File: src/rtl/boot_step_ctrl.sv
// Boot/step controller: loads a program into a 16x8 RAM, then runs, halts or
// single-steps the CPU by driving its ring-counter enable and clear.
module boot_step_ctrl (
  input  logic       clk,
  input  logic       clr,
  input  logic       load_start,
  input  logic [3:0] load_last,
  input  logic [7:0] din,
  input  logic       din_valid,
  output logic       din_ready,
  input  logic       run,
  input  logic       halt,
  input  logic       step,
  output logic       ram_sel,
  output logic [3:0] ram_addr,
  output logic [7:0] ram_din,
  output logic       ram_we_ld,
  output logic       cpu_ce,
  output logic       cpu_clr,
  output logic       loaded,
  output logic [2:0] state
);

  localparam int unsigned AW = 4;
  localparam int unsigned SW = 3;
  localparam int unsigned CW = 2;

  typedef enum logic [SW-1:0] {
    S_IDLE = 3'd0,
    S_LOAD = 3'd1,
    S_RUN  = 3'd2,
    S_HALT = 3'd3,
    S_STEP = 3'd4
  } state_t;

  state_t        r_state;
  logic [AW-1:0] r_addr;
  logic [CW-1:0] r_step_cnt;
  logic          r_loaded;

  logic          w_load_done;

  // Final byte of a load: the requested last address, or the top of RAM.
  assign w_load_done = (r_addr == load_last) || (r_addr == '1);

  always_ff @(posedge clk or posedge clr) begin
    if (clr) begin
      r_state    <= S_IDLE;
      r_addr     <= '0;
      r_step_cnt <= '0;
      r_loaded   <= 1'b0;
    end else begin
      case (r_state)
        S_IDLE: begin
          if (load_start) begin
            r_state  <= S_LOAD;
            r_addr   <= '0;
            r_loaded <= 1'b0;
          end else if (!halt && run && r_loaded) begin
            r_state <= S_RUN;
          end
        end
        S_LOAD: begin
          if (load_start) begin
            r_addr   <= '0;
            r_loaded <= 1'b0;
          end else if (din_valid) begin
            if (r_addr != '1) begin
              r_addr <= r_addr + AW'(1);
            end
            if (w_load_done) begin
              r_state  <= S_IDLE;
              r_loaded <= 1'b1;
            end
          end
        end
        S_RUN: begin
          if (load_start) begin
            r_state  <= S_LOAD;
            r_addr   <= '0;
            r_loaded <= 1'b0;
          end else if (halt) begin
            r_state <= S_HALT;
          end
        end
        S_HALT: begin
          if (load_start) begin
            r_state  <= S_LOAD;
            r_addr   <= '0;
            r_loaded <= 1'b0;
          end else if (!halt && run) begin
            r_state <= S_RUN;
          end else if (!halt && step) begin
            r_state    <= S_STEP;
            r_step_cnt <= '0;
          end
        end
        S_STEP: begin
          if (load_start) begin
            r_state    <= S_LOAD;
            r_addr     <= '0;
            r_loaded   <= 1'b0;
            r_step_cnt <= '0;
          end else begin
            // One instruction is four ring-counter cycles.
            r_step_cnt <= r_step_cnt + CW'(1);
            if (r_step_cnt == '1) begin
              r_state <= S_HALT;
            end
          end
        end
        default: begin
          r_state <= S_IDLE;
        end
      endcase
    end
  end

  // CPU-side controls decoded from the registered state.
  always_comb begin
    ram_sel = 1'b1;
    cpu_clr = 1'b1;
    cpu_ce  = 1'b0;
    case (r_state)
      S_RUN, S_STEP: begin
        ram_sel = 1'b0;
        cpu_clr = 1'b0;
        cpu_ce  = 1'b1;
      end
      S_HALT: begin
        ram_sel = 1'b0;
        cpu_clr = 1'b0;
      end
      default: begin
      end
    endcase
  end

  assign din_ready = (r_state == S_LOAD);
  assign ram_we_ld = din_ready && din_valid;
  assign ram_addr  = r_addr;
  assign ram_din   = din;
  assign loaded    = r_loaded;
  assign state     = r_state;

endmodule

File: config.mk
export PLATFORM = ihp-sg13g2
export DESIGN_NAME = boot_step_ctrl
export DESIGN_NICKNAME = d
export VERILOG_FILES = /design/src/rtl/boot_step_ctrl.sv
export SDC_FILE = /design/constraint.sdc
export NUM_CORES = 1
export LEC_CHECK = 0
export ABC_AREA = 1
export BUFFER_PORTS_ARGS = -buffer_cell sg13g2_buf_2
export CAP_MARGIN = 10
export CORE_AREA = 22 22 85 88
export CTS_CLUSTER_DIAMETER = 120
export DETAILED_ROUTE_END_ITERATION = 8
export DIE_AREA = 0 0 107 110
export MAX_ROUTING_LAYER = Metal4
export PLACE_DENSITY = 0.72
export SLEW_MARGIN = 25
export SYNTH_ARGS = -nofsm -noshare
export SYNTH_HDL_FRONTEND = slang
export SYNTH_SLANG_ARGS = --single-unit
File: constraint.sdc
create_clock -name clk -period 1.3 [get_ports clk]
set_clock_uncertainty 0.15 [all_clocks]
set_input_delay 0.13 -clock clk [delete_from_list [all_inputs] [get_ports clk]]
set_output_delay 0.13 -clock clk [all_outputs]
set_load 0.03 [all_outputs]
==> results of run 1 <==
## logic make-up after synthesis
kind of cell,after synthesis,share of synthesized area
buf+inv,29,0.142
xor+xnor,4,0.0441
simple gates,45,0.318
flops,10,0.372
compound gates,16,0.124
## layer usage
metal	GRT usage	up-vias
Metal1	-	368
Metal4	0	0
Metal3	0.0583	12
Metal5	-	-
Metal2	0.0944	317
## registers in the layout, indices dropped and copies added (netlist names)
signal and cells:
r_step_cnt 2, state 3, loaded 1, ram_addr 4
## worst min-delay path: stages
cell	delay (ns)
buf_2	0.08
a221oi_1	0.05
nand3_1	0.05
nand2_1	0.05
## how the worst min path moves through the flow
stage                 endpoint  slack (ns)
floorplan               loaded        0.09
global placement    ram_din[0]        0.11
detailed placement  ram_din[0]        0.11
CTS                   state[1]        0.07
global route          state[1]        0.07
finish                state[1]        0.07
## area by class of cell
| type | count | area share |
|---|---|---|
| Multi-Input combinational cell | 65 | 0.425 |
| Sequential cell | 10 | 0.324 |
| Timing Repair Buffer | 25 | 0.153 |
| Inverter | 20 | 0.0800 |
| Clock buffer | 3 | 0.0179 |
## synth_stat cells
library cell  number  area [um2]
a22oi_1            1        10.8
dfrbpq_1          10         490
inv_2              4        29.0
inv_4              1        10.9
nand4_1            1        10.9
a21oi_2            2        29.0
nand2_2            5        54.4
nor2_2             5        54.4
nor2b_1            1        9.07
nand2_1            9        65.3
nand3_1            8        72.6
a221oi_1           1        14.5
a21oi_1            8        72.6
nor3_2             4        65.3
o21ai_1            4        36.3
inv_1             15        81.6
buf_1              9        65.3
nor2_1            12        87.1
xor2_1             4        58.1
## metrics by stage
step	area, um2	power [mW]	setup slack (ns)	hold slack (ns)	utilization
3_3_place_gp	1470	1.11	0.167	0.110	0.363
2_1_floorplan	1320	0.979	0.0507	0.0898	-
3_5_place_dp	1470	1.13	0.161	0.110	0.363
5_1_grt	1520	1.32	0.00687	0.0659	0.376
4_1_cts	1510	1.24	0.0835	0.0653	0.374
6_report	1520	1.23	0.0970	0.0717	0.376
## repair_timing
action                                  CTS  global route
hold buffers                              1             0
endpoints found under the hold margin     1             0
resized for setup                         0             2
endpoints found under the setup margin    0             4
## power breakdown
part           internal (mW)  switching (mW)
registers              0.536          0.0742
clock network         0.0459          0.0642
logic                  0.178           0.336
==> results.ini, run 1 <==
[floorplan]
tap_cells=0
fp.coreArea_mm2=0.00404
start_util=0.326
die_y_um=110
rows=17
io_pins=40
die-area_mm2=0.0118
fp.dieW_um=107

[sta]
final.period_utilization=0.925
maxSlewHeadroom=0.932
fmax_mhz=831
fanout_violations=0
final-hold-violation-count=0
setup_viol=0
report.final.slew_viol_count=0
fin_setup_tns_ns=0
worst_pin_slew_ns=0.170
rsz0062_at_grt=no
finalCriticalPeriod_ns=1.20

[global_route]
grt_max_degree=7
gr-total-overflow=0
grtUsageTotal=0.0515
grt_pass1_wl_um=4640
antenna_found_initial=0
grt_pass1_vias=737

[pwr]
peakVddDrop_uv=4070
p_leak_nw=165
powerDensity_mw_per_mm2=813

[setup_path]
worstRegToRegCells=8
arrival_ns=1.10
worst_setup_path_end_kind=register
slowest_delay_ns=0.35
crit_path_frequent_cell=inv_1
path_cells=dlygate4sd3_1, buf_2, inv_1, nor2_1, a21oi_2, inv_1, nand4_1, a21oi_1
start_kind=primary input
crit_required_ns=1.20
cp.depth=8
crit_buf_inv=4
reg2reg_from=state[1]
crit_path_top_delay_cell=dlygate4sd3_1
r2r_end=state[0]
endpoint=ram_addr[3]
worstPathMaxFanout=3
path_class=primary input to register
crit_family=buffers and inverters
startpoint=din_valid
reg2reg_setup_slack_ns=0.16

[detailed_routing]
top_layer=Metal4
wirelength_um=2870
dr_wl_metal3_um=1350
drtIter0Drc=34
routedWlPerCell_um=23.3
dr.pass1.iters=4
wirelength_metal2_um=1450
final_antenna_net_count=0
vias=697
drc=0
vias_per_cell=5.67
wl_metal4_um=63

[clocking]
htreeDepth=1
clk_latency_ns=0.16
cts_buffer_depth=2
cts_setup_buffers=0
numCtsBuffers=3
clkSinkCount=10
clkTransAtPathRegs_ns=0.06
cts_tree=done
cts-root-buf=buf_2

[min_path]
hold_class=primary input to register
worstHoldStart=load_start
hold_depth=4

[run_status]
outcome=finished, final reports clean

[flow_run]
maxCapViolations=0

[layout]
final_cell_mix=buf_2, inv_1, nor2_1
stdcell_count=123
layout_commonest_cell=buf_2
layout-drive-gt1-share=0.398
final_nets=144
multi_input_area_um2=646
diodes=0
regArea_um2=492
nFillCells=266
area_growth_syn_to_layout_pct=15.3

[place]
hpwl_um=2450
dp_cells=119
gp_congestion=0.632
portBuffers=23

[synthesis]
syn-num-nets=123
yosysSeqAreaShare=0.372
yosysWarnings=1
syn_avg_cell_area_um2=12.7
ys_ff_latch=10
synth_cells=104
yosys.cell_types.count=19
syn_area_mm2=0.00132

(Power assumes the default switching activity.)
==> run 2: changes to the inputs <==
==> constraint.sdc (replaced) <==
create_clock -name clk -period 1.3 [get_ports clk]
set_clock_uncertainty 0.15 [all_clocks]
set_input_delay 0.195 -clock clk [delete_from_list [all_inputs] [get_ports clk]]
set_output_delay 0.195 -clock clk [all_outputs]
set_load 0.03 [all_outputs]
==> results.ini, run 2 (synthesis gave the netlist of run 1 again) <==
[floorplan]
die-area_mm2=0.0118
rows=17
fp.coreArea_mm2=0.00404
fp.dieW_um=107
tap_cells=0
io_pins=40
start_util=0.326
die_y_um=110

[global_route]
grt_pass1_wl_um=4640
gr-total-overflow=0
antenna_found_initial=0
grt_pass1_vias=683
grtUsageTotal=0.0501
grt_max_degree=7

[sta]
finalCriticalPeriod_ns=1.25
report.final.slew_viol_count=0
final-hold-violation-count=0
setup_viol=0
worst_pin_slew_ns=0.158
final.period_utilization=0.959
fanout_violations=0
fmax_mhz=802
maxSlewHeadroom=0.937

[pwr]
power_mw=1.26
powerDensity_mw_per_mm2=819
power_frac_comb=0.432
internal_power_mw=0.785
p_clk_frac=0.085
p_leak_nw=160
p_sw_mw=0.478
swShare=0.378
seqPwrFrac=0.483
peakVddDrop_uv=3630

[detailed_routing]
vias=692
drc=0
final_antenna_net_count=0
drtIter0Drc=58
dr.pass1.iters=3
routedWlPerCell_um=22.6
vias_per_cell=5.41
wirelength_um=2900

[layout]
multi_input_area_um2=640
final_cell_mix=buf_2, inv_1, nor2_1
stdcell_count=128
diodes=0
final_nets=149
regArea_um2=494
stdcell_area_mm2=0.00154
layout-drive-gt1-share=0.383
area_growth_syn_to_layout_pct=17.1
layout_commonest_cell=buf_2
largest_reg_flops=4
nFillCells=277

[setup_path]
path_class=register to output port
crit_required_ns=0.95
worst_setup_path_end_kind=output port
start_kind=register
arrival_ns=0.90
worstPathMaxFanout=5

[run_status]
outcome=finished, final reports clean

[clocking]
clkTransAtPathRegs_ns=0.06
htreeDepth=1
cts_tree=done
clkSinkCount=10
cts_buffer_depth=2
clk_latency_ns=0.16
cts-root-buf=buf_2
numCtsBuffers=3
ctsHoldBuffers=0

[place]
gp_congestion=0.624
dp_cells=119
hpwl_um=2490
placed_area_mm2=0.00147
portBuffers=23

[min_path]
hold_class=primary input to register

[flow_run]
maxCapViolations=0

## run 2: cell count changes in the layout (fill, tap and decap cells not counted), sizes merged
cell / before / now
buf: 27 / 33
dlygate4sd3: 1 / 0
## run 2: timing repair
item | CTS | global route
pin swaps | 0 | 1
endpoints found under the setup margin | 1 | 2
setup buffers | 0 | 6
resized for setup | 1 | 1
## run 2: area by class of cell
class	instances	share of cell area
Timing Repair Buffer	30	0.168
Multi-Input combinational cell	65	0.415
Sequential cell	10	0.320
Clock buffer	3	0.0176
Inverter	20	0.0788
## run 2: power groups by stage
stage	logic, mW	registers (mW)	clock network [mW]
2_1_floorplan	0.332	0.648	0
3_3_place_gp	0.500	0.613	0
3_5_place_dp	0.508	0.616	0
4_1_cts	0.510	0.613	0.109
5_1_grt	0.607	0.622	0.120
6_report	0.546	0.611	0.107
## run 2: final timing paths
kind	startpoint	end	slack, ns	cells after the start
min in group asynchronous	clr	ram_addr[0]	0.20	2
worst max register to register	ram_addr[1]	state[0]	0.14	9
worst min-delay path	din_valid	loaded	0.08	3
worst max-delay path	state[0]	ram_we_ld	0.05	5
worst min register to register	loaded	loaded	0.18	2
max in group asynchronous	clr	state[2]	0.57	3
## run 2: critical path: stages, from the launching register on
cell and delay [ns]:
dfrbpq_2 0.24, inv_4 0.05, nor3_2 0.16, inv_1 0.09, nor2_1 0.08, buf_2 0.14
## run 2: through the flow
stage | worst slack [ns] | hold WS [ns] | util | setup TNS (ns)
floorplan | 0.00293 | 0.153 | - | 0
global placement | 0.174 | 0.161 | 0.363 | 0
detailed placement | 0.105 | 0.169 | 0.363 | 0
CTS | 0.0518 | 0.0746 | 0.370 | 0
global route | -0.0238 | 0.0750 | 0.382 | -0.0282
finish | 0.0536 | 0.0769 | 0.382 | 0
## run 2: per-layer routing
layer | up-vias | GRT usage | wire, um
Metal1 | 378 | - | -
Metal2 | 306 | 0.0940 | 1590
Metal3 | 8 | 0.0551 | 1280
Metal4 | 0 | 0 | 23
Metal5 | - | - | 0
==> run 3: changes to the inputs <==
--- a/config.mk
+++ b/config.mk
@@ -14,6 +14,7 @@
 export DIE_AREA = 0 0 107 110
 export MAX_ROUTING_LAYER = Metal4
 export PLACE_DENSITY = 0.72
+export SETUP_SLACK_MARGIN = 0.4
 export SLEW_MARGIN = 25
 export SYNTH_ARGS = -nofsm -noshare
 export SYNTH_HDL_FRONTEND = slang
==> results.ini, run 3 (synthesis gave the netlist of run 1 again) <==
[floorplan]
fp.dieW_um=107
tap_cells=0
fp.coreArea_mm2=0.00404
die_y_um=110
die-area_mm2=0.0118
start_util=0.326
rows=17
io_pins=40

[pwr]
p_sw_mw=0.637
p_leak_nw=137
powerDensity_mw_per_mm2=815
p_clk_frac=0.071
seqPwrFrac=0.338
internal_power_mw=1.15
swShare=0.357
peakVddDrop_uv=13300
power_frac_comb=0.591

[sta]
fin_setup_tns_ns=0
fanout_violations=0
finalCriticalPeriod_ns=1.21
fin_hold_ws_ns=0.0615
setup_viol=0
final-hold-violation-count=0
rsz0062_at_grt=yes
worst_pin_slew_ns=0.254
setup_slack_ns=0.0891
final.period_utilization=0.931
fmax_mhz=826
report.final.slew_viol_count=0
maxSlewHeadroom=0.899

[run_status]
outcome=finished, final reports clean

[detailed_routing]
vias_per_cell=5.50
final_antenna_net_count=0
dr.pass1.iters=4
drtIter0Drc=51
wirelength_metal2_um=2220
wirelength_um=3830
vias=902
routedWlPerCell_um=23.4
drc=0
dr_wl_metal3_um=1340
wl_metal4_um=267

[clocking]
ctsHoldBuffers=0
numCtsBuffers=3
cts_tree=done
cts_buffer_depth=2
clkSinkCount=10
clkTransAtPathRegs_ns=0.07
cts-root-buf=buf_2
htreeDepth=1
clk_latency_ns=0.17

[layout]
final_cell_mix=buf_1, buf_2, inv_1
diodes=0
stdcell_count=164
area_growth_syn_to_layout_pct=66.4
largest_reg_flops=4
layout-drive-gt1-share=0.506
final_util=0.542
final_nets=184
layout_commonest_cell=buf_1

[place]
place_ws_ns=0.117
hpwl_um=2340
gp_congestion=0.576
portBuffers=23
dp_cells=119

[setup_path]
arrival_ns=0.87
worstRegToRegCells=10
reg2reg_from=state[1]
worst_setup_path_end_kind=output port
start_kind=register
r2r_end=state[1]
startpoint=state[1]
path_class=register to output port
crit_required_ns=0.95
reg2reg_setup_slack_ns=0.10
worstPathMaxFanout=5

[min_path]
min_to=loaded
hold_class=primary input to register
worstHoldStart=din_valid
hold_depth=3

[global_route]
grtUsageTotal=0.0609
grt_max_degree=9
antenna_found_initial=0
gr-total-overflow=0
grt_pass1_vias=837
grt_pass1_wl_um=5620

[flow_run]
maxCapViolations=0

==> run 3: per-stage QoR <==
stage / instance area [um2] / total power, mW
final: 2190 / 1.79
after global routing: 2190 / 1.88
after CTS: 1920 / 1.55
after detailed placement: 1490 / 1.14
after global placement: 1490 / 1.12
after floorplan: 1360 / 1.02
==> run 3: cell type report <==
type	instances	area, um2
inverters	20	125
clock buffers	4	34.5
flip-flops and latches	10	503
multi-input cells	65	699
repair buffers	65	831
fillers	227	1850
==> run 3: worst max-delay path by stage <==
| stage | endpoint | slack, ns |
|---|---|---|
| 5_1_grt | cpu_clr | 0.03 |
| 4_1_cts | state[1] | 0.16 |
| 6_report | cpu_clr | 0.09 |
| 2_1_floorplan | ram_addr[3] | 0.12 |
| 3_5_place_dp | r_step_cnt[1] | 0.12 |
| 3_3_place_gp | r_step_cnt[1] | 0.16 |
==> run 3: metal layers <==
metal,up-vias,part of all wire,global-route usage
Metal1,446,-,-
Metal2,415,0.58,0.123
Metal3,41,0.35,0.0564
Metal4,0,0.070,0.00449
Metal5,-,0,-
==> run 3: repair_timing <==
action / CTS / global route
setup buffers: 29 / 12
gates cloned: 0 / 0
gates resized for setup: 33 / 20
setup endpoints to repair: 19 / 21
pin swaps: 13 / 9
==> run 3: power by group through the flow <==
stage	logic (mW)	clock network, mW	registers [mW]
2_1_floorplan	0.366	0	0.653
5_1_grt	1.13	0.142	0.611
4_1_cts	0.816	0.126	0.609
3_3_place_gp	0.507	0	0.616
6_report	1.06	0.126	0.605
3_5_place_dp	0.522	0	0.621
==> run 3: worst max-delay path, cell delays in order, from the launching register on <==
cell and delay, ns:
dfrbpq_2 0.22, nor2_2 0.08, inv_2 0.05, nor2_2 0.10
buf_1 0.10, nor2_2 0.05, buf_8 0.10
